The PDK used here is ASAP7 with modified .lib files: the timing, capacitance and power values were changed, while the .lef, .gds and wire RC files are unchanged. All results below are for the modified .lib, and differ from what the original PDK gives.

### src/rtl/imem_access_arbiter_pkg.sv
// Shared constants for the instruction-memory arbiter: owner tags and the NOP returned on
// out-of-range fetches.
package imem_access_arbiter_pkg;

  typedef enum logic [1:0] {
    TAG_NONE = 2'd0,
    TAG_F    = 2'd1,
    TAG_L    = 2'd2
  } tag_e;

  localparam int STREAK_W          = 4;
  localparam int MAX_BURST_DEFAULT = 4;

  localparam logic [6:0] OPCODE_ITYPE = 7'b0010011;
  localparam logic [2:0] FUNCT3_ADDI  = 3'b000;

  // ADDI x0, x0, 0 -- the canonical NOP.
  localparam logic [31:0] OOR_FETCH_DATA_DEFAULT = {12'd0, 5'd0, FUNCT3_ADDI, 5'd0, OPCODE_ITYPE};

endpackage

### src/rtl/imem_access_arbiter_if.sv
// Fetch, loader and memory-side signals of the instruction-memory arbiter.
// slave = arbiter view, master = requesters plus memory array view.
interface imem_access_arbiter_if #(
  parameter int ADDR_W = 10
);
  logic              f_req;
  logic [31:0]       f_addr;
  logic              f_ready;
  logic              f_rvalid;
  logic [31:0]       f_rdata;

  logic              l_req;
  logic              l_we;
  logic [31:0]       l_addr;
  logic [31:0]       l_wdata;
  logic [3:0]        l_wstrb;
  logic              l_ready;
  logic              l_rvalid;
  logic [31:0]       l_rdata;

  logic              mem_en;
  logic              mem_we;
  logic [3:0]        mem_wstrb;
  logic [ADDR_W-1:0] mem_addr;
  logic [31:0]       mem_wdata;
  logic [31:0]       mem_rdata;

  modport slave (
    input  f_req, f_addr, l_req, l_we, l_addr, l_wdata, l_wstrb, mem_rdata,
    output f_ready, f_rvalid, f_rdata, l_ready, l_rvalid, l_rdata,
           mem_en, mem_we, mem_wstrb, mem_addr, mem_wdata
  );

  modport master (
    output f_req, f_addr, l_req, l_we, l_addr, l_wdata, l_wstrb, mem_rdata,
    input  f_ready, f_rvalid, f_rdata, l_ready, l_rvalid, l_rdata,
           mem_en, mem_we, mem_wstrb, mem_addr, mem_wdata
  );
endinterface

### src/rtl/imem_access_arbiter_starve_guard.sv
// Counts consecutive loader grants while fetch waits; forces a fetch grant once the streak
// reaches MAX_BURST. Registered streak, combinational force output.
module imem_arb_starve_guard
  import imem_access_arbiter_pkg::*;
#(
  parameter int MAX_BURST = MAX_BURST_DEFAULT
) (
  input  logic clk,
  input  logic reset,
  input  logic f_req_i,
  input  logic f_grant_i,
  input  logic l_grant_i,
  output logic force_f_o
);

  localparam logic [STREAK_W-1:0] MAX_B = STREAK_W'(MAX_BURST);

  logic [STREAK_W-1:0] streak_q, streak_d;

  always_comb begin
    streak_d = streak_q;
    if (!f_req_i || f_grant_i) begin
      streak_d = '0;
    end else if (l_grant_i && (streak_q != MAX_B)) begin
      streak_d = streak_q + 1'b1;
    end
  end

  always_ff @(posedge clk) begin
    if (reset) begin
      streak_q <= '0;
    end else begin
      streak_q <= streak_d;
    end
  end

  assign force_f_o = (streak_q == MAX_B);

endmodule

### src/rtl/imem_access_arbiter.sv
// Shares one word-organised instruction memory between fetch (F) and loader (L); L has priority
// with a starvation guard, read data returns 1 cycle after grant. Optional IMEM_ARB_PERF_EN adds counters.
module imem_access_arbiter
  import imem_access_arbiter_pkg::*;
#(
  parameter int          ADDR_W         = 10,
  parameter int          MAX_BURST      = MAX_BURST_DEFAULT,
  parameter logic [31:0] OOR_FETCH_DATA = OOR_FETCH_DATA_DEFAULT
) (
  input  logic                  clk,
  input  logic                  reset,
  imem_access_arbiter_if.slave  bus
`ifdef IMEM_ARB_PERF_EN
  ,
  output logic [31:0]           f_stall_cnt,
  output logic [31:0]           l_wr_cnt
`endif
);

  logic f_oor, l_oor;
  logic f_grant, l_grant;
  logic force_f;
  tag_e tag_q, tag_d;
  logic oor_q, oor_d;
  logic [31:0] f_rdata_q, f_rdata_d;
  logic [31:0] l_rdata_q, l_rdata_d;
  logic unused_addr_bits;

  assign f_oor = |bus.f_addr[31:ADDR_W+2];
  assign l_oor = |bus.l_addr[31:ADDR_W+2];
  assign unused_addr_bits = ^{bus.f_addr[1:0], bus.l_addr[1:0]};

  imem_arb_starve_guard #(.MAX_BURST(MAX_BURST)) u_guard (
    .clk       (clk),
    .reset     (reset),
    .f_req_i   (bus.f_req),
    .f_grant_i (f_grant),
    .l_grant_i (l_grant),
    .force_f_o (force_f)
  );

  // No grants while reset is held.
  assign l_grant = bus.l_req & ~reset & ~(bus.f_req & force_f);
  assign f_grant = bus.f_req & ~reset & ~l_grant;

  assign bus.f_ready = f_grant;
  assign bus.l_ready = l_grant;

  always_comb begin
    bus.mem_en    = 1'b0;
    bus.mem_we    = 1'b0;
    bus.mem_wstrb = 4'b0000;
    bus.mem_addr  = '0;
    bus.mem_wdata = '0;
    tag_d         = TAG_NONE;
    oor_d         = 1'b0;
    if (l_grant) begin
      bus.mem_en    = ~l_oor;
      bus.mem_we    = bus.l_we;
      bus.mem_wstrb = bus.l_we ? bus.l_wstrb : 4'b0000;
      bus.mem_addr  = bus.l_addr[ADDR_W+1:2];
      bus.mem_wdata = bus.l_wdata;
      tag_d         = bus.l_we ? TAG_NONE : TAG_L;
      oor_d         = l_oor;
    end else if (f_grant) begin
      bus.mem_en    = ~f_oor;
      bus.mem_addr  = bus.f_addr[ADDR_W+1:2];
      tag_d         = TAG_F;
      oor_d         = f_oor;
    end
  end

  // Gating by reset discards a response that would land in the reset cycle.
  assign bus.f_rvalid = (tag_q == TAG_F) & ~reset;
  assign bus.l_rvalid = (tag_q == TAG_L) & ~reset;

  always_comb begin
    f_rdata_d = f_rdata_q;
    l_rdata_d = l_rdata_q;
    if (bus.f_rvalid) f_rdata_d = oor_q ? OOR_FETCH_DATA : bus.mem_rdata;
    if (bus.l_rvalid) l_rdata_d = oor_q ? 32'd0 : bus.mem_rdata;
  end

  assign bus.f_rdata = f_rdata_d;
  assign bus.l_rdata = l_rdata_d;

  always_ff @(posedge clk) begin
    if (reset) begin
      tag_q     <= TAG_NONE;
      oor_q     <= 1'b0;
      f_rdata_q <= '0;
      l_rdata_q <= '0;
    end else begin
      tag_q     <= tag_d;
      oor_q     <= oor_d;
      f_rdata_q <= f_rdata_d;
      l_rdata_q <= l_rdata_d;
    end
  end

`ifdef IMEM_ARB_PERF_EN
  logic [31:0] f_stall_cnt_q, f_stall_cnt_d;
  logic [31:0] l_wr_cnt_q, l_wr_cnt_d;

  always_comb begin
    f_stall_cnt_d = f_stall_cnt_q;
    l_wr_cnt_d    = l_wr_cnt_q;
    if (bus.f_req && !f_grant && (f_stall_cnt_q != 32'hFFFF_FFFF))
      f_stall_cnt_d = f_stall_cnt_q + 32'd1;
    if (l_grant && bus.l_we && !l_oor && (l_wr_cnt_q != 32'hFFFF_FFFF))
      l_wr_cnt_d = l_wr_cnt_q + 32'd1;
  end

  always_ff @(posedge clk) begin
    if (reset) begin
      f_stall_cnt_q <= '0;
      l_wr_cnt_q    <= '0;
    end else begin
      f_stall_cnt_q <= f_stall_cnt_d;
      l_wr_cnt_q    <= l_wr_cnt_d;
    end
  end

  assign f_stall_cnt = f_stall_cnt_q;
  assign l_wr_cnt    = l_wr_cnt_q;
`else
  // Performance counters are compiled out in this build.
`endif

endmodule

### src/flat_wrapper.sv
// flat-port wrapper written by rule: the top's interface ports become plain ports
module imem_access_arbiter_flat import imem_access_arbiter_pkg::*;
#(
  parameter int          ADDR_W         = 10,
  parameter int          MAX_BURST      = MAX_BURST_DEFAULT,
  parameter logic [31:0] OOR_FETCH_DATA = OOR_FETCH_DATA_DEFAULT
)
  (clk, reset, bus_f_req, bus_f_addr, bus_l_req, bus_l_we, bus_l_addr, bus_l_wdata, bus_l_wstrb, bus_mem_rdata, bus_f_ready, bus_f_rvalid, bus_f_rdata, bus_l_ready, bus_l_rvalid, bus_l_rdata, bus_mem_en, bus_mem_we, bus_mem_wstrb, bus_mem_addr, bus_mem_wdata);
  imem_access_arbiter_if #(.ADDR_W(ADDR_W)) bus_i ();
  input  logic clk;
  input  logic reset;
  input wire logic [$bits(bus_i.f_req)-1:0] bus_f_req;
  input wire logic [$bits(bus_i.f_addr)-1:0] bus_f_addr;
  input wire logic [$bits(bus_i.l_req)-1:0] bus_l_req;
  input wire logic [$bits(bus_i.l_we)-1:0] bus_l_we;
  input wire logic [$bits(bus_i.l_addr)-1:0] bus_l_addr;
  input wire logic [$bits(bus_i.l_wdata)-1:0] bus_l_wdata;
  input wire logic [$bits(bus_i.l_wstrb)-1:0] bus_l_wstrb;
  input wire logic [$bits(bus_i.mem_rdata)-1:0] bus_mem_rdata;
  output wire logic [$bits(bus_i.f_ready)-1:0] bus_f_ready;
  output wire logic [$bits(bus_i.f_rvalid)-1:0] bus_f_rvalid;
  output wire logic [$bits(bus_i.f_rdata)-1:0] bus_f_rdata;
  output wire logic [$bits(bus_i.l_ready)-1:0] bus_l_ready;
  output wire logic [$bits(bus_i.l_rvalid)-1:0] bus_l_rvalid;
  output wire logic [$bits(bus_i.l_rdata)-1:0] bus_l_rdata;
  output wire logic [$bits(bus_i.mem_en)-1:0] bus_mem_en;
  output wire logic [$bits(bus_i.mem_we)-1:0] bus_mem_we;
  output wire logic [$bits(bus_i.mem_wstrb)-1:0] bus_mem_wstrb;
  output wire logic [$bits(bus_i.mem_addr)-1:0] bus_mem_addr;
  output wire logic [$bits(bus_i.mem_wdata)-1:0] bus_mem_wdata;
  assign bus_i.f_req = bus_f_req;
  assign bus_i.f_addr = bus_f_addr;
  assign bus_i.l_req = bus_l_req;
  assign bus_i.l_we = bus_l_we;
  assign bus_i.l_addr = bus_l_addr;
  assign bus_i.l_wdata = bus_l_wdata;
  assign bus_i.l_wstrb = bus_l_wstrb;
  assign bus_i.mem_rdata = bus_mem_rdata;
  assign bus_f_ready = bus_i.f_ready;
  assign bus_f_rvalid = bus_i.f_rvalid;
  assign bus_f_rdata = bus_i.f_rdata;
  assign bus_l_ready = bus_i.l_ready;
  assign bus_l_rvalid = bus_i.l_rvalid;
  assign bus_l_rdata = bus_i.l_rdata;
  assign bus_mem_en = bus_i.mem_en;
  assign bus_mem_we = bus_i.mem_we;
  assign bus_mem_wstrb = bus_i.mem_wstrb;
  assign bus_mem_addr = bus_i.mem_addr;
  assign bus_mem_wdata = bus_i.mem_wdata;
  imem_access_arbiter #(.ADDR_W(ADDR_W), .MAX_BURST(MAX_BURST), .OOR_FETCH_DATA(OOR_FETCH_DATA)) u_core (.clk(clk), .reset(reset), .bus(bus_i));
endmodule
### config.mk
export PLATFORM = asap7
export DESIGN_NAME = imem_access_arbiter_flat
export DESIGN_NICKNAME = d
export VERILOG_FILES = /design/src/rtl/imem_access_arbiter_pkg.sv /design/src/rtl/imem_access_arbiter_if.sv /design/src/rtl/imem_access_arbiter_starve_guard.sv /design/src/rtl/imem_access_arbiter.sv /design/src/flat_wrapper.sv
export SDC_FILE = /design/constraint.sdc
export NUM_CORES = 1
export LEC_CHECK = 0
export BC_NLDM_LIB_FILES = /design/modified/asap7sc7p5t_AO_RVT_FF_nldm_211120.lib /design/modified/asap7sc7p5t_INVBUF_RVT_FF_nldm_220122.lib /design/modified/asap7sc7p5t_OA_RVT_FF_nldm_211120.lib /design/modified/asap7sc7p5t_SIMPLE_RVT_FF_nldm_211120.lib /design/modified/asap7sc7p5t_SEQ_RVT_FF_nldm_220123.lib
export BUFFER_PORTS_ARGS = -buffer_cell BUFx2_ASAP7_75t_R
export CAP_MARGIN = 15
export CORE_ASPECT_RATIO = 0.8
export CORE_MARGIN = 1
export CORE_UTILIZATION = 40
export CORNER = BC
export DETAILED_ROUTE_END_ITERATION = 6
export GPL_ROUTABILITY_DRIVEN = 0
export PLACE_DENSITY = 0.73
export SLEW_MARGIN = 30
export SYNTH_ARGS = -nofsm -noshare
export SYNTH_HDL_FRONTEND = slang
export SYNTH_SLANG_ARGS = --single-unit
### constraint.sdc
# times in ps, capacitances in fF
create_clock -name clk -period 190 [get_ports clk]
set_input_delay 9.5 -clock clk [delete_from_list [all_inputs] [get_ports clk]]
set_output_delay 9.5 -clock clk [all_outputs]
set_load 1 [all_outputs]
### asap7_excerpts/config.mk
# Excerpt of asap7/config.mk
# A value set with ?= is a default, which the design's own settings replace.
export DONT_USE_CELLS          = *x1p*_ASAP7* *xp*_ASAP7*
export DONT_USE_CELLS          += SDF* ICG*
export PLACE_DENSITY ?= 0.60
export MIN_ROUTING_LAYER       ?= M2
export MIN_CLK_ROUTING_LAYER   ?= M4
export MAX_ROUTING_LAYER       ?= M7
### asap7_excerpts/tech.lef
# Excerpt of asap7/lef/asap7_tech_1x_201209.lef
LAYER M1
  TYPE ROUTING ;
  DIRECTION VERTICAL ;
  PITCH 0.036 ;
  WIDTH 0.018 ;
END M1
LAYER M2
  TYPE ROUTING ;
  DIRECTION HORIZONTAL ;
  WIDTH 0.018 ;
  PITCH 0.045 0.036 ;
END M2
LAYER M3
  TYPE ROUTING ;
  DIRECTION VERTICAL ;
  PITCH 0.036 ;
  WIDTH 0.018 ;
END M3
LAYER M4
  TYPE ROUTING ;
  DIRECTION HORIZONTAL ;
  PITCH 0.048 ;
  WIDTH 0.024 ;
END M4
LAYER M5
  TYPE ROUTING ;
  DIRECTION VERTICAL ;
  PITCH 0.048 ;
  WIDTH 0.024 ;
END M5
LAYER M6
  TYPE ROUTING ;
  DIRECTION HORIZONTAL ;
  PITCH 0.064 ;
  WIDTH 0.032 ;
END M6
LAYER M7
  TYPE ROUTING ;
  DIRECTION VERTICAL ;
  PITCH 0.064 ;
  WIDTH 0.032 ;
  TYPE ROUTING ;
  DIRECTION VERTICAL ;
END M7
# Excerpt of asap7/lef/asap7sc7p5t_28_R_1x_220121a.lef
SITE asap7sc7p5t
  CLASS CORE ;
  SIZE 0.054 BY 0.270 ;
END asap7sc7p5t
### asap7_excerpts/setRC.tcl
# Excerpt of asap7/setRC.tcl
# Resistance in kohm and capacitance in fF, per um of wire. Final timing uses extracted values instead.
set_layer_rc -layer M2 -resistance 4.62311E-02 -capacitance 1.84542E-01
set_layer_rc -layer M3 -resistance 3.63251E-02 -capacitance 1.53955E-01
set_layer_rc -layer M4 -resistance 2.03083E-02 -capacitance 1.89434E-01
set_layer_rc -layer M5 -resistance 1.93005E-02 -capacitance 1.71593E-01
set_layer_rc -layer M6 -resistance 1.18619E-02 -capacitance 1.76146E-01
set_layer_rc -layer M7 -resistance 1.25311E-02 -capacitance 1.47030E-01
set_wire_rc -signal -resistance 3.23151E-02 -capacitance 1.73323E-01
set_wire_rc -clock -resistance 5.13971E-02 -capacitance 1.44549E-01
### asap7_excerpts/modified/cells.lib
/* Modified .lib (not the original ASAP7 values) */
/* Excerpt of the modified library that the flow read. It holds, for a selection of cell families,
   the type with the most instances after synthesis of the first run. It also covers part of the
   worst setup path after synthesis of the first run. Some of that path's arcs have their delay
   table, with only the index points near the path's slews and loads. The other tables are samples,
   cut to their first index points. All files have the units and conditions of the first. Other
   cells, attributes and tables are omitted. */
/* /design/modified/asap7sc7p5t_AO_RVT_FF_nldm_211120.lib (modified) */
library (asap7sc7p5t_AO_RVT_FF_nldm_211120) {
  delay_model : table_lookup;
  capacitive_load_unit (1,ff);
  leakage_power_unit : "1pW";
  time_unit : "1ps";
  voltage_unit : "1V";
  nom_voltage : 0.77;
  lu_table_template (delay_template_7x7_x1) {
    variable_1 : input_net_transition;
    variable_2 : total_output_net_capacitance;
  }
  power_lut_template (power_template_7x7_x1) {
    variable_1 : input_transition_time;
    variable_2 : total_output_net_capacitance;
  }
  cell (AO21x2_ASAP7_75t_R) {
    area : 0.10206;
    pin (Y) {
      direction : output;
      function : "(A1 * A2) + (B)";
      max_capacitance : 92.16;
      timing () {
        related_pin : "A2";
        timing_sense : positive_unate;
        timing_type : combinational;
        cell_rise (delay_template_7x7_x1) {
          index_1 ("20, 40");
          index_2 ("2.88, 5.76");
          values ( \
            "23.6509, 28.4021", \
            "27.7972, 32.6504" \
          );
        }
      }
    }
    pin (A1) {
      direction : input;
      capacitance : 0.755955;
    }
    pin (A2) {
      direction : input;
      capacitance : 0.775381;
    }
    pin (B) {
      direction : input;
      capacitance : 0.775689;
    }
  }
  cell (AOI21x1_ASAP7_75t_R) {
    area : 0.11664;
    leakage_power () {
      value : 118.765;
    }
    pin (Y) {
      direction : output;
      function : "(!A1 * !B) + (!A2 * !B)";
      max_capacitance : 23.04;
      internal_power () {
        related_pin : "B";
        when : "(!A1 * !A2)";
        rise_power (power_template_7x7_x1) {
          index_1 ("5, 10");
          index_2 ("0.36, 0.72, 1.44");
          values ( \
            "0.370272, 0.375723, 0.381389", \
            "0.364041, 0.367065, 0.3724" \
          );
        }
      }
    }
    pin (A1) {
      direction : input;
      capacitance : 1.51254;
    }
    pin (A2) {
      direction : input;
      capacitance : 1.32952;
    }
    pin (B) {
      direction : input;
      capacitance : 1.51478;
    }
  }
}
/* /design/modified/asap7sc7p5t_INVBUF_RVT_FF_nldm_220122.lib (modified) */
library (asap7sc7p5t_INVBUF_RVT_FF_nldm_211120) {
  lu_table_template (delay_template_7x7_x1) {
    variable_1 : input_net_transition;
    variable_2 : total_output_net_capacitance;
  }
  cell (BUFx12f_ASAP7_75t_R) {
    area : 0.26244;
    pin (Y) {
      direction : output;
      function : "A";
      max_capacitance : 368.64;
      timing () {
        related_pin : "A";
        timing_sense : positive_unate;
        timing_type : combinational;
        cell_fall (delay_template_7x7_x1) {
          index_1 ("5, 10, 20");
          index_2 ("5.76, 11.52, 23.04");
          values ( \
            "11.2718, 12.879, 15.5604", \
            "12.7464, 14.3548, 17.0565", \
            "15.5155, 17.1363, 19.8541" \
          );
        }
      }
    }
    pin (A) {
      direction : input;
      capacitance : 2.75786;
    }
  }
  cell (BUFx2_ASAP7_75t_R) {
    area : 0.0729;
    leakage_power () {
      value : 136.556;
    }
    pin (Y) {
      direction : output;
      function : "A";
      max_capacitance : 92.16;
    }
    pin (A) {
      direction : input;
      capacitance : 0.611665;
    }
  }
  cell (INVx1_ASAP7_75t_R) {
    area : 0.04374;
    leakage_power () {
      value : 54.7952;
    }
    pin (Y) {
      direction : output;
      function : "!A";
      max_capacitance : 46.08;
    }
    pin (A) {
      direction : input;
      capacitance : 0.861482;
    }
  }
  cell (INVx2_ASAP7_75t_R) {
    area : 0.05832;
    pin (Y) {
      direction : output;
      function : "!A";
      max_capacitance : 92.16;
      timing () {
        related_pin : "A";
        timing_sense : negative_unate;
        timing_type : combinational;
        cell_rise (delay_template_7x7_x1) {
          index_1 ("20, 40, 80");
          index_2 ("1.44, 2.88");
          values ( \
            "8.6719, 11.826", \
            "11.5269, 15.6987", \
            "15.4796, 21.1724" \
          );
        }
      }
    }
    pin (A) {
      direction : input;
      capacitance : 1.66377;
    }
  }
}
/* /design/modified/asap7sc7p5t_OA_RVT_FF_nldm_211120.lib (modified) */
library (asap7sc7p5t_OA_RVT_FF_nldm_211120) {
  lu_table_template (delay_template_7x7_x1) {
    variable_1 : input_net_transition;
    variable_2 : total_output_net_capacitance;
  }
  power_lut_template (power_template_7x7_x1) {
    variable_1 : input_transition_time;
    variable_2 : total_output_net_capacitance;
  }
  cell (OA211x2_ASAP7_75t_R) {
    area : 0.11664;
    leakage_power () {
      value : 134.041;
    }
    pin (Y) {
      direction : output;
      function : "(A1 * B * C) + (A2 * B * C)";
      max_capacitance : 92.16;
      timing () {
        related_pin : "A1";
        timing_sense : positive_unate;
        timing_type : combinational;
        cell_rise (delay_template_7x7_x1) {
          index_1 ("5, 10, 20");
          index_2 ("1.44, 2.88");
          values ( \
            "17.4231, 20.0191", \
            "18.7008, 21.2108", \
            "21.1609, 23.7317" \
          );
        }
      }
      internal_power () {
        related_pin : "C";
        when : "(!A1 * A2 * B)";
        rise_power (power_template_7x7_x1) {
          index_1 ("5, 10");
          index_2 ("1.44, 2.88");
          values ( \
            "0.20559, 0.210965", \
            "0.203684, 0.208876" \
          );
        }
      }
    }
    pin (A1) {
      direction : input;
      capacitance : 0.600694;
    }
    pin (A2) {
      direction : input;
      capacitance : 0.633165;
    }
    pin (B) {
      direction : input;
      capacitance : 0.485089;
    }
    pin (C) {
      direction : input;
      capacitance : 0.49646;
    }
  }
}
/* /design/modified/asap7sc7p5t_SIMPLE_RVT_FF_nldm_211120.lib (modified) */
library (asap7sc7p5t_SIMPLE_RVT_FF_nldm_250407) {
  lu_table_template (delay_template_7x7) {
    variable_1 : input_net_transition;
    variable_2 : total_output_net_capacitance;
  }
  cell (AND2x2_ASAP7_75t_R) {
    area : 0.08748;
    cell_leakage_power : 140.74;
    leakage_power () {
      value : 140.74;
    }
    pin (Y) {
      direction : output;
      function : "(A * B)";
      max_capacitance : 92.16;
    }
    pin (A) {
      direction : input;
      capacitance : 0.554216;
    }
    pin (B) {
      direction : input;
      capacitance : 0.565471;
    }
  }
  cell (AND2x4_ASAP7_75t_R) {
    area : 0.1458;
    pin (Y) {
      direction : output;
      function : "(A * B)";
      max_capacitance : 184.32;
      timing () {
        related_pin : "B";
        timing_sense : positive_unate;
        timing_type : combinational;
        cell_fall (delay_template_7x7) {
          index_1 ("5, 10, 20");
          index_2 ("2.88, 5.76");
          values ( \
            "17.2985, 20.1635", \
            "19.4262, 22.2864", \
            "23.459, 26.3188" \
          );
        }
      }
    }
    pin (A) {
      direction : input;
      capacitance : 1.10572;
    }
    pin (B) {
      direction : input;
      capacitance : 1.06555;
    }
  }
  cell (NAND2x2_ASAP7_75t_R) {
    area : 0.1458;
    cell_leakage_power : 332.987;
    leakage_power () {
      value : 332.987;
    }
    pin (Y) {
      direction : output;
      function : "(!A) + (!B)";
      max_capacitance : 92.16;
      timing () {
        related_pin : "A";
        timing_sense : negative_unate;
        timing_type : combinational;
        cell_rise (delay_template_7x7) {
          index_1 ("5, 10");
          index_2 ("1.44, 2.88");
          values ( \
            "10.8601, 13.705", \
            "13.1816, 16.0437" \
          );
        }
      }
    }
    pin (A) {
      direction : input;
      capacitance : 2.16206;
    }
    pin (B) {
      direction : input;
      capacitance : 2.28841;
    }
  }
  cell (NOR3x1_ASAP7_75t_R) {
    area : 0.16038;
    cell_leakage_power : 57.6992;
    leakage_power () {
      value : 57.6992;
    }
    pin (Y) {
      direction : output;
      function : "(!A * !B * !C)";
      max_capacitance : 46.08;
      timing () {
        related_pin : "A";
        timing_sense : negative_unate;
        timing_type : combinational;
        cell_rise (delay_template_7x7) {
          index_1 ("5, 10, 20");
          index_2 ("0.72, 1.44, 2.88");
          values ( \
            "5.95968, 7.79331, 11.3184", \
            "7.17008, 9.02828, 12.5633", \
            "8.69931, 11.1454, 15.1992" \
          );
        }
      }
    }
    pin (A) {
      direction : input;
      capacitance : 1.42088;
    }
    pin (B) {
      direction : input;
      capacitance : 1.38253;
    }
    pin (C) {
      direction : input;
      capacitance : 1.34363;
    }
  }
  cell (OR4x1_ASAP7_75t_R) {
    area : 0.10206;
    cell_leakage_power : 148.19;
    leakage_power () {
      value : 148.19;
    }
    pin (Y) {
      direction : output;
      function : "(A) + (B) + (C) + (D)";
      max_capacitance : 46.08;
      timing () {
        related_pin : "A";
        timing_sense : positive_unate;
        timing_type : combinational;
        cell_rise (delay_template_7x7) {
          index_1 ("5, 10");
          index_2 ("0.72, 1.44");
          values ( \
            "12.2843, 14.8207", \
            "14.0395, 16.5789" \
          );
        }
      }
    }
    pin (A) {
      direction : input;
      capacitance : 0.742331;
    }
    pin (B) {
      direction : input;
      capacitance : 0.693419;
    }
    pin (C) {
      direction : input;
      capacitance : 0.691937;
    }
    pin (D) {
      direction : input;
      capacitance : 0.712401;
    }
  }
  cell (XOR2x2_ASAP7_75t_R) {
    area : 0.16038;
    cell_leakage_power : 195.573;
    leakage_power () {
      value : 195.573;
    }
    pin (Y) {
      direction : output;
      function : "(A * !B) + (!A * B)";
      max_capacitance : 92.16;
      timing () {
        related_pin : "A";
        timing_sense : non_unate;
        timing_type : combinational;
        cell_rise (delay_template_7x7) {
          index_1 ("5, 10, 20");
          index_2 ("1.44, 2.88, 5.76");
          values ( \
            "20.8891, 23.227, 27.2067", \
            "22.216, 24.5576, 28.5365", \
            "24.5237, 26.8672, 30.8486" \
          );
        }
      }
    }
    pin (A) {
      direction : input;
      capacitance : 1.1452;
    }
    pin (B) {
      direction : input;
      capacitance : 1.244;
    }
  }
}
/* /design/modified/asap7sc7p5t_SEQ_RVT_FF_nldm_220123.lib (modified) */
library (asap7sc7p5t_SEQ_RVT_FF_nldm_220123) {
  lu_table_template (delay_template_7x7) {
    variable_1 : input_net_transition;
    variable_2 : total_output_net_capacitance;
  }
  power_lut_template (passive_power_template_7x1) {
    variable_1 : input_transition_time;
  }
  cell (DFFHQNx1_ASAP7_75t_R) {
    area : 0.2916;
    leakage_power () {
      value : 253.173;
    }
    pin (QN) {
      direction : output;
      function : "IQN";
      max_capacitance : 46.08;
      timing () {
        related_pin : "CLK";
        timing_sense : non_unate;
        timing_type : rising_edge;
        cell_fall (delay_template_7x7) {
          index_1 ("5, 10");
          index_2 ("2.88, 5.76");
          values ( \
            "34.0837, 41.3489", \
            "35.3379, 42.6023" \
          );
        }
      }
    }
    pin (CLK) {
      direction : input;
      capacitance : 0.668173;
      internal_power () {
        when : "(!D * !QN)";
        fall_power (passive_power_template_7x1) {
          index_1 ("5, 10, 20");
          values ( \
            "0.766435, 0.760248, 0.754742" \
          );
        }
      }
    }
    pin (D) {
      direction : input;
      capacitance : 0.795328;
    }
    ff (IQN,IQNN) {
      clocked_on : "CLK";
      next_state : "!D";
    }
  }
}
(results with the modified .lib)
### Yosys cells after proc, flatten, opt, wreduce, memory -nomap -nowiden

Index checks and enable logic that the tools add are counted.

* input port bits: 137
* output and inout port bits: 116
* register bits: 71
* word-level logic and storage cells: 45

* equal/unequal tests: 4
* $add $sub $neg: 1
* reductions and logical operators: 6
* mux-type cells: 17
* bitwise operators: 12

Operators with widths (count)
* two-way mux 32 bit: 5
* OR reduction 20 bit: 2
* two-way mux 10 bit: 2
* two-way mux 4 bit: 2
* AND 1 bit: 7
* two-way mux 1 bit: 6
* inverter 1 bit: 5
* adder 4 x 1 -> 4 bit, second input constant: 1
* equality test 4 x 3 -> 1 bit, second input constant: 1
* two-way mux 2 bit: 2
* inequality test 4 x 3 -> 1 bit, second input constant: 1
* equality test 2 x 1 -> 1 bit, second input constant: 1
* equality test 2 bit, second input constant: 1
* OR reduction 2 bit: 1
* logical AND 1 bit: 1
* logical NOT 1 bit: 1
* logical OR 1 bit: 1

### Logic depth before layout (Yosys ltp)

Gate-level depths: netlist of the first run.

* word-level depth: 8
* gate-level depth with buffers: 8
* gate-level depth less buffers: 5

### By module

A second synthesis of the first run with hierarchy kept.

* cells, all modules: 435
* area, all modules: 57.606 µm²

By module, submodules not included
* imem_access_arbiter: area each 54.179 µm², cells an instance 408, sequential area each 19.537 µm², instances 1
* imem_arb_starve_guard: area each 3.426 µm², cells an instance 27, sequential area each 1.166 µm², instances 1

### Least setup slack after synthesis of the first run

OpenSTA, ideal clock, no wires.

* kind: register to output
* start point: register u_core.u_guard.streak_q[2]
* end point: output port bus_mem_wdata[12]
* slack: 13.5 ps
* path buffers: 2
* cell stages (with the launch flop): 8
* required time: 180.5 ps
* data arrival time: 167.0 ps
* cells stage by stage: DFFHQNx1 INVx2 AND4x2 AO21x2 INVx4 BUFx12f BUFx12f AND2x4

* word-level cells in the longest chain between the ends: 5

RTL lines
* start, declared: RTL line imem_access_arbiter_starve_guard.sv:18 `logic [STREAK_W-1:0] streak_q, streak_d;`
* start signal, assigned: RTL line imem_access_arbiter_starve_guard.sv:33 `streak_q <= streak_d;`
* equality test 4 x 3 -> 1 bit: RTL line imem_access_arbiter_starve_guard.sv:37 `assign force_f_o = (streak_q == MAX_B);`
* AND 1 bit: RTL line imem_access_arbiter.sv:43 `assign l_grant = bus.l_req & ~reset & ~(bus.f_req & force_f);`
* inverter 1 bit: RTL line imem_access_arbiter.sv:43
* AND 1 bit: RTL line imem_access_arbiter.sv:43
* two-way mux 32 bit: RTL line imem_access_arbiter.sv:57 `if (l_grant) begin`
* end, declared: RTL line flat_wrapper.sv:30 `output wire logic [$bits(bus_i.mem_wdata)-1:0] bus_mem_wdata;`

No other way between the ends.

### Worst setup path after layout of the first run

* start point: register u_core.u_guard.streak_q[2]
* end point: output port bus_mem_addr[9]

* word-level cells in the longest chain between the ends: 8

RTL lines
* equality test 4 x 3 -> 1 bit *: RTL line imem_access_arbiter_starve_guard.sv:37
* AND 1 bit *: RTL line imem_access_arbiter.sv:43
* inverter 1 bit *: RTL line imem_access_arbiter.sv:43
* AND 1 bit *: RTL line imem_access_arbiter.sv:43
* inverter 1 bit: RTL line imem_access_arbiter.sv:44 `assign f_grant = bus.f_req & ~reset & ~l_grant;`
* AND 1 bit: RTL line imem_access_arbiter.sv:44
* two-way mux 10 bit: RTL line imem_access_arbiter.sv:65 `end else if (f_grant) begin`
* two-way mux 10 bit *: RTL line imem_access_arbiter.sv:57
* end, declared: RTL line flat_wrapper.sv:29 `output wire logic [$bits(bus_i.mem_addr)-1:0] bus_mem_addr;`

Every way passes the cells marked *; elsewhere a longest branch is shown, timed or not.

### Use of the excerpt's cells after synthesis of the first run

Instances and area
* DFFHQNx1: count 71, area of all instances 20.704 µm²
* AOI21x1: count 64, area of all instances 7.465 µm²
* INVx1: count 40, area of all instances 1.750 µm²
* OA211x2: count 32, area of all instances 3.732 µm²
* AND2x2: count 27, area of all instances 2.362 µm²
* BUFx2: count 25, area of all instances 1.822 µm²
* AND2x4: count 10, area of all instances 1.458 µm²
* OR4x1: count 6, area of all instances 0.612 µm²
* BUFx12f: count 2, area of all instances 0.525 µm²
* XOR2x2: count 2, area of all instances 0.321 µm²
* NOR3x1: count 1, area of all instances 0.160 µm²
* NAND2x2: count 1, area of all instances 0.146 µm²
* AO21x2: count 1, area of all instances 0.102 µm²
* INVx2: count 1, area of all instances 0.058 µm²
* types not in the excerpt (19): count 142, area of all instances 16.607 µm²
* all cells: count 425, area of all instances 57.824 µm²

### Slew, load and delay along the worst setup path after synthesis of the first run

OpenSTA, ideal clock, no wires.

* kind: register to output
* launch clock arrival: 0.0 ps

Arcs
* DFFHQNx1: arc CLK to QN, edge in and out rise to fall, input slew 0.0 ps, load 3.92 fF, arc delay 35.5 ps
* INVx2: arc A to Y, edge in and out fall to rise, input slew 24.3 ps, load 0.62 fF, arc delay 7.4 ps
* AND4x2: arc D to Y, edge in and out rise to rise, input slew 8.5 ps, load 3.26 fF, arc delay 39.6 ps
* AO21x2: arc A2 to Y, edge in and out rise to rise, input slew 23.1 ps, load 5.75 fF, arc delay 29.0 ps
* INVx4: arc A to Y, edge in and out rise to fall, input slew 23.0 ps, load 6.05 fF, arc delay 11.1 ps
* BUFx12f: arc A to Y, edge in and out fall to fall, input slew 13.6 ps, load 7.99 fF, arc delay 14.4 ps
* BUFx12f: arc A to Y, edge in and out fall to fall, input slew 7.1 ps, load 10.66 fF, arc delay 13.3 ps
* AND2x4: arc B to Y, edge in and out fall to fall, input slew 8.2 ps, load 1.00 fF, arc delay 16.8 ps

* data arrival time: 167.0 ps
* required time: 180.5 ps
* slack: 13.5 ps

(results with the modified .lib)
==> metrics.txt, run 1 <==
syn avg cell area=0.136 sq um; hold path start=bus_mem_rdata[19]; final number of hold-violating endpoints=0; DR vias/cell=6.72; Initial Util=41.0%; Antenna Cells=0; antenna-violating nets left=0; drt drc=0; synth top area cells=DFFHQNx1 36%, AOI21x1 13%, AOI211x1 9.7%, OA211x2 6.5%, OA21x2 5.6%; total track usage=11.3%; Die Height=12.8 um; commonest non-fill, non-tap cells in the layout=190 x BUFx2, 170 x BUFx3, 70 x DFFHQNx1; Worst Skew=2.76 ps; maximum number of pins on one net before global-route repair=33; Std-Cell Rows=39; failing checks=setup timing; DR iter-0 viols=135; dpl hpwl=1.29 mm; I/O Buffers=248; post-synthesis register bit count=71; Initial DRT Pass Iterations=4; Non-Filler Instances=882; final instance area=95.6 sq um; Inserted Clock Buffers=9; critical path startpoint category=register; worst-path fanout max=8; first-pass GRT wire length=2.87 mm; Worst IR Drop VDD=0.00578 V; Max Cap Viol=0; worst slew pin tran=80.5 ps; Root Driver=BUFx4; Yosys top cell area share=35.8%; setup ws final=-38.6 ps; worst skew pair latency=44 ps; CP Data Arrival Time=219 ps; M4 usage=6.07%; Leak Pwr=112 nW; Worst Setup End Kind=output pin; RSZ-0062 raised after global routing=true; Crit path largest cell delay=38 ps; Final Core Density=67.8%; Worst path slowest cell=AND4x2; count of final setup violators=114; Max Slew Vio Count=0; Pwr Density=16400 nW/um^2; CORE AREA=141 sq um; Synth Instances=425; status=complete, but fails checks; worst r2r src=u_core.tag_q[0]; Nets=936; via count=5925; final WL=1.89 mm; final hold slack=1.23 ps; Max-slew headroom=74.8%; Layout fillers=659; commonest non-fill, non-tap cell in the layout=BUFx2; post-DR wirelength/cell=2.15 um; Req. time, crit path=181 ps; crit share post-route=120%; vias in the first global route=5725; M3 Use GR=23.7%; clock buffer depth=2; DP Area=76.9 sq um; grt total ovfl=0; # clock sinks=71; Final Critical Period=229 ps; CP Class=register to output pin; Yosys Warn Count=1; crit path from=u_core.u_guard.streak_q[2]; syn nets=562; htree depth=3; I/O pin count=253; total power=1.57 mW; CP Cell Sequence=INVx2 > AND4x2 > AO21x2 > INVx4 > BUFx6f > AO22x2 > BUFx3; Hold Path Class=primary input to register; gr busiest metal=M3; mapped cell area=57.8 sq um; Netlist cell types=33; FMAX=4.37 GHz; post-synthesis sequential area ratio=35.8%; die width=15.4 um; die footprint=197 sq um; share of cells above drive strength 1=67.9%; Cells after DPL=733; grt M2 use=21.5%; clock-pin slew on the worst setup and hold paths=21 ps; Layout area overhead=65.3%; cell taking the most area after synthesis=DFFHQNx1; CTS tree=done
-- worst paths after layout --
check	slack [ps]	endpoint	cells past startpoint
setup / recovery	-39	bus_mem_addr[9]	7
hold / removal	1	u_core.l_rdata_q[19]	4
setup reg to reg	5	u_core.l_rdata_q[4]	8
hold reg to reg	40	u_core.l_rdata_q[6]	1
-- logic make-up (layout without fill, tap and decap cells) --
| family | count (synthesis) | count (layout) | share of synthesized area (%) |
|---|---|---|---|
| simple gates | 64 | 64 | 11.4 |
| buf+inv | 84 | 463 | 9.78 |
| flops | 71 | 71 | 35.8 |
| compound gates | 204 | 204 | 42.4 |
| xor+xnor | 2 | 2 | 0.555 |
-- sequential cells by signal (all words and copies together) (netlist names) --
name	cells
u_core.u_guard.streak_q	4
u_core.tag_q	2
u_core.f_rdata_q	32
u_core.l_rdata_q	32
u_core.oor_q	1
-- synthesized netlist by cell type --
| master | number |
|---|---|
| NAND2x2 | 1 |
| OR5x1 | 4 |
| OAI21x1 | 2 |
| AO22x1 | 10 |
| AO22x2 | 1 |
| AND2x4 | 10 |
| OA21x2 | 32 |
| INVx4 | 1 |
| AOI211x1 | 32 |
| DFFHQNx1 | 71 |
| INVx2 | 1 |
| OR3x1 | 6 |
| AO21x2 | 1 |
| OA211x2 | 32 |
| BUFx2 | 25 |
| BUFx4f | 2 |
| NOR2x1 | 1 |
| NOR3x1 | 1 |
| AOI21x1 | 64 |
| OR3x4 | 1 |
| OR4x1 | 6 |
| OAI22x1 | 1 |
| BUFx12f | 2 |
| XOR2x2 | 2 |
| AO21x1 | 29 |
| AND2x2 | 27 |
| AND4x2 | 1 |
| AND3x1 | 5 |
| BUFx6f | 1 |
| INVx3 | 1 |
| BUFx3 | 11 |
| INVx1 | 40 |
| OR3x2 | 1 |
-- routing by layer --
metal | vias up | routed length, um
M5 | 0 | 87
M1 | 2262 | -
M3 | 458 | 933
M2 | 3078 | 627
M4 | 127 | 244
M7 | - | 0
M6 | 0 | 0
-- area by class of cell --
| type | instances | area, sq um | share of cell area (%) |
|---|---|---|---|
| Multi-Input combinational cell | 270 | 32.4 | 33.9 |
| Timing Repair inverter | 1 | 0.0583 | 0.0610 |
| Clock buffer | 10 | 1.02 | 1.07 |
| Tap cell | 78 | 2.27 | 2.38 |
| Timing Repair Buffer | 403 | 36.7 | 38.4 |
| Clock inverter | 6 | 0.437 | 0.458 |
| Sequential cell | 71 | 20.7 | 21.7 |
| Inverter | 43 | 2.03 | 2.12 |
-- worst max-delay path: cells and delay by family (launching register included) --
kind / cells / cell delay, ps
compound gates: 2 / 47
buf+inv: 4 / 52
flops: 1 / 36
simple gates: 1 / 38
-- where the power goes --
part | internal [mW] | leakage, nW | switching, mW
Clock | 0.187 | 1.69 | 0.256
Sequential | 0.620 | 19.6 | 0.0166
Combinational | 0.310 | 91.0 | 0.178
-- through the flow --
step | worst slack [ps] | TNS, ps
2_1_floorplan | 13.5 | 0
3_3_place_gp | 3.56 | 0
3_5_place_dp | 1.02 | 0
4_1_cts | -36.1 | -3353
5_1_grt | -46.0 | -4147
6_report | -38.6 | -3291
-- repair_timing --
item | in CTS | in global routing
setup buffers | 43 | 33
gates cloned | 17 | 3
endpoints found under the hold margin | 35 | 0
pin swaps | 5 | 4
setup endpoints to repair | 116 | 116
hold buffers | 46 | 0
resized for setup | 156 | 69
Power figures use the tool's default switching activity.
==> run 2, diff against run 1 <==
--- a/config.mk
+++ b/config.mk
@@ -5,6 +5,7 @@
 export SDC_FILE = /design/constraint.sdc
 export NUM_CORES = 1
 export LEC_CHECK = 0
+export ABC_AREA = 1
 export BC_NLDM_LIB_FILES = /design/modified/asap7sc7p5t_AO_RVT_FF_nldm_211120.lib /design/modified/asap7sc7p5t_INVBUF_RVT_FF_nldm_220122.lib /design/modified/asap7sc7p5t_OA_RVT_FF_nldm_211120.lib /design/modified/asap7sc7p5t_SIMPLE_RVT_FF_nldm_211120.lib /design/modified/asap7sc7p5t_SEQ_RVT_FF_nldm_220123.lib
 export BUFFER_PORTS_ARGS = -buffer_cell BUFx2_ASAP7_75t_R
 export CAP_MARGIN = 15
@@ -14,7 +15,7 @@
 export CORNER = BC
 export DETAILED_ROUTE_END_ITERATION = 6
 export GPL_ROUTABILITY_DRIVEN = 0
-export PLACE_DENSITY = 0.73
+export PLACE_DENSITY = 0.71
 export SLEW_MARGIN = 30
 export SYNTH_ARGS = -nofsm -noshare
 export SYNTH_HDL_FRONTEND = slang
(results with the modified .lib)
==> run 2 against run 1 <==
Against the previous run:
- the run still ends with setup timing unresolved
- worst hold slack better by 1.5 ps
- die area grew 10%
- fmax grew 8.1%
- first-iteration DRC count down 30%
- design area rose by 15%
- flip-flop and latch count unchanged
- critical path type unchanged
- critical endpoint is now bus_mem_addr[5]
- largest cell class is now multi-input combinational cells
==> metrics.txt, run 2 <==
synth top area cells=DFFHQNx1 32%, AOI211x1 16%, AOI21x1 12%, NOR2x1 9.9%, AND2x2 7.3%; Worst Skew=3.42 ps; share of cells above drive strength 1=63.1%; vias in the first global route=6121; Hold Path Class=primary input to register; count leader, synth=NOR2x1; FMAX=4.73 GHz; first-pass GRT wire length=3.00 mm; Pwr Density=16600 nW/um^2; cell taking the most area after synthesis=DFFHQNx1; Synth Instances=508; syn avg cell area=0.128 sq um; post-DR wirelength/cell=2.07 um; routed wl M4=323 um; Inserted Clock Buffers=9; CP dominant cell by count=NOR2x1; worst-path fanout max=12; Max Cap Viol=0; Req. time, crit path=181 ps; critical path startpoint category=register; clock group share of total power=29.7%; Root Driver=BUFx4; mapped cell area=64.8 sq um; status=complete, but fails checks; Power Internal=1.28 mW; Seq pwr share=34.3%; clock buffer depth=2; clock-pin slew on the worst setup and hold paths=20 ps; Sw Pwr=549 uW; RSZ-0062 raised after global routing=true; switching share of power=30.0%; Netlist cell types=20; DR vias/cell=6.29; DR iter-0 viols=94; Cells after DPL=817; Regs by FF count=u_core.f_rdata_q x32, u_core.l_rdata_q x32, u_core.u_guard.streak_q x4; CP Data Arrival Time=202 ps; Antenna Cells=0; Yosys top cell area share=32.0%; drt drc=0; DP Area=84.1 sq um; routed wl M3=973 um; CP delay by family, top=buffers and inverters; worst skew pair latency=45 ps; Std-Cell Rows=41; CP Class=register to output pin; Initial DRT Pass Iterations=4; commonest non-fill, non-tap cells in the layout=186 x BUFx3, 185 x BUFx2, 70 x DFFHQNx1; grt total ovfl=0; Post-synth ARST share=0%; crit share post-route=111%; Worst IR Drop VDD=0.00614 V; Logic pwr share=35.9%; wire length on M2=657 um; Leak Pwr=131 nW; # clock sinks=71; CP Cell Sequence=INVx1 > NAND2x1 > NOR2x1 > BUFx3 > OAI21x1 > BUFx6f > NOR2x1 > AO21x1 > BUFx2; final instance area=110 sq um; I/O pin count=253; I/O Buffers=248; die footprint=217 sq um; via count=6219; Synth top cells by count=73 x NOR2x1, 71 x DFFHQNx1, 65 x AOI21x1; CP Buf/Inv Count=4; Max-slew headroom=3.17%; maximum number of pins on one net before global-route repair=65; Yosys Warn Count=1; die width=16.2 um; Crit path largest cell delay=35 ps; Nets=1040; Final Critical Period=211 ps; failing checks=setup timing; CTS tree=done; Die Height=13.4 um; Worst Setup End Kind=output pin; final WL=2.05 mm; Layout area overhead=70.4%; htree depth=3; final number of hold-violating endpoints=0; setup ws final=-21.5 ps; final hold slack=2.71 ps; Worst path slowest cell=DFFHQNx1; dpl hpwl=1.30 mm; total track usage=10.8%; Max Slew Vio Count=0; total power=1.83 mW; Non-Filler Instances=989; syn nets=645; Initial Util=41.4%; worst slew pin tran=310 ps; post-synthesis register bit count=71; count of final setup violators=114; CORE AREA=157 sq um; antenna-violating nets left=0; Synth Flop Type=DFFHQNx1; post-synthesis sequential area ratio=32.0%; commonest non-fill, non-tap cell in the layout=BUFx3
run 2: cell count changes after synthesis, sizes merged, moves of 6 or more:
cell    change
AOI211     +29
AO22       -11
AND2       +27
OR4         -6
INV        +13
OA211      -32
NAND2      +48
OR3         -8
OA21       -32
AO21       -20
NOR2       +72
run 2: cell families (layout without fill, tap and decap cells):
group / count (synthesis) / count (layout) / synth area share [%]
xor+xnor: 1 / 1 / 0.248
compound gates: 140 / 140 / 30.3
buf+inv: 94 / 493 / 8.64
simple gates: 202 / 202 / 28.9
flops: 71 / 71 / 32.0
run 2: routing by layer:
| layer | track usage [%] | up-vias | share of wire (%) |
|---|---|---|---|
| M1 | - | 2434 | - |
| M2 | 20.7 | 3196 | 32 |
| M3 | 20.9 | 477 | 47 |
| M4 | 7.69 | 112 | 16 |
| M5 | 3.88 | 0 | 4.7 |
| M6 | 0 | 0 | 0 |
| M7 | 0 | - | 0 |
run 2: worst min-delay path, cell delays in order:
cell	delay [ps]
BUFx2	13
BUFx6f	16
AOI211x1	15
run 2: per-stage QoR:
stage               util (%)  setup WS [ps]  setup TNS, ps
global placement        53.7           15.2              0
CTS                     66.4          -23.4          -1626
floorplan                  -           33.5              0
global route            70.5          -30.6          -2558
finish                  70.5          -21.5          -1615
detailed placement      53.7           13.8              0
run 2: power groups by stage:
| stage | registers (mW) | logic (mW) | clock network, mW |
|---|---|---|---|
| after global placement | 0.650 | 0.424 | 0 |
| final | 0.628 | 0.658 | 0.545 |
| after floorplan | 0.649 | 0.256 | 0 |
| after detailed placement | 0.650 | 0.427 | 0 |
| after global routing | 0.629 | 0.679 | 0.563 |
| after CTS | 0.629 | 0.591 | 0.545 |
run 2: layout make-up:
| cell class | count | area, sq um |
|---|---|---|
| clock buffers | 12 | 1.53 |
| clock inverters | 3 | 0.292 |
| fillers | 662 | 46.2 |
| inverters | 56 | 2.52 |
| multi-input cells | 343 | 44.0 |
| flip-flops and latches | 71 | 20.7 |
| well taps | 82 | 2.39 |
| repair buffers | 422 | 39.0 |
run 2: path summary, 6_finish.rpt:
kind / from / slack, ps / end / depth (start not counted)
worst max-delay path: u_core.u_guard.streak_q[2] / -21 / bus_mem_addr[5] / 9
worst min-delay path: reset / 3 / u_core.l_rdata_q[5] / 3
worst max register to register: u_core.tag_q[0] / 15 / u_core.f_rdata_q[12] / 8
worst min register to register: u_core.f_rdata_q[4] / 45 / u_core.f_rdata_q[4] / 3
run 2: what timing repair did:
action	CTS	global route
endpoints found under the hold margin	36	0
setup buffers	70	51
gates resized for setup	227	44
pin swaps	34	19
setup endpoints to repair	115	116
hold buffers	22	0
cloned	12	3
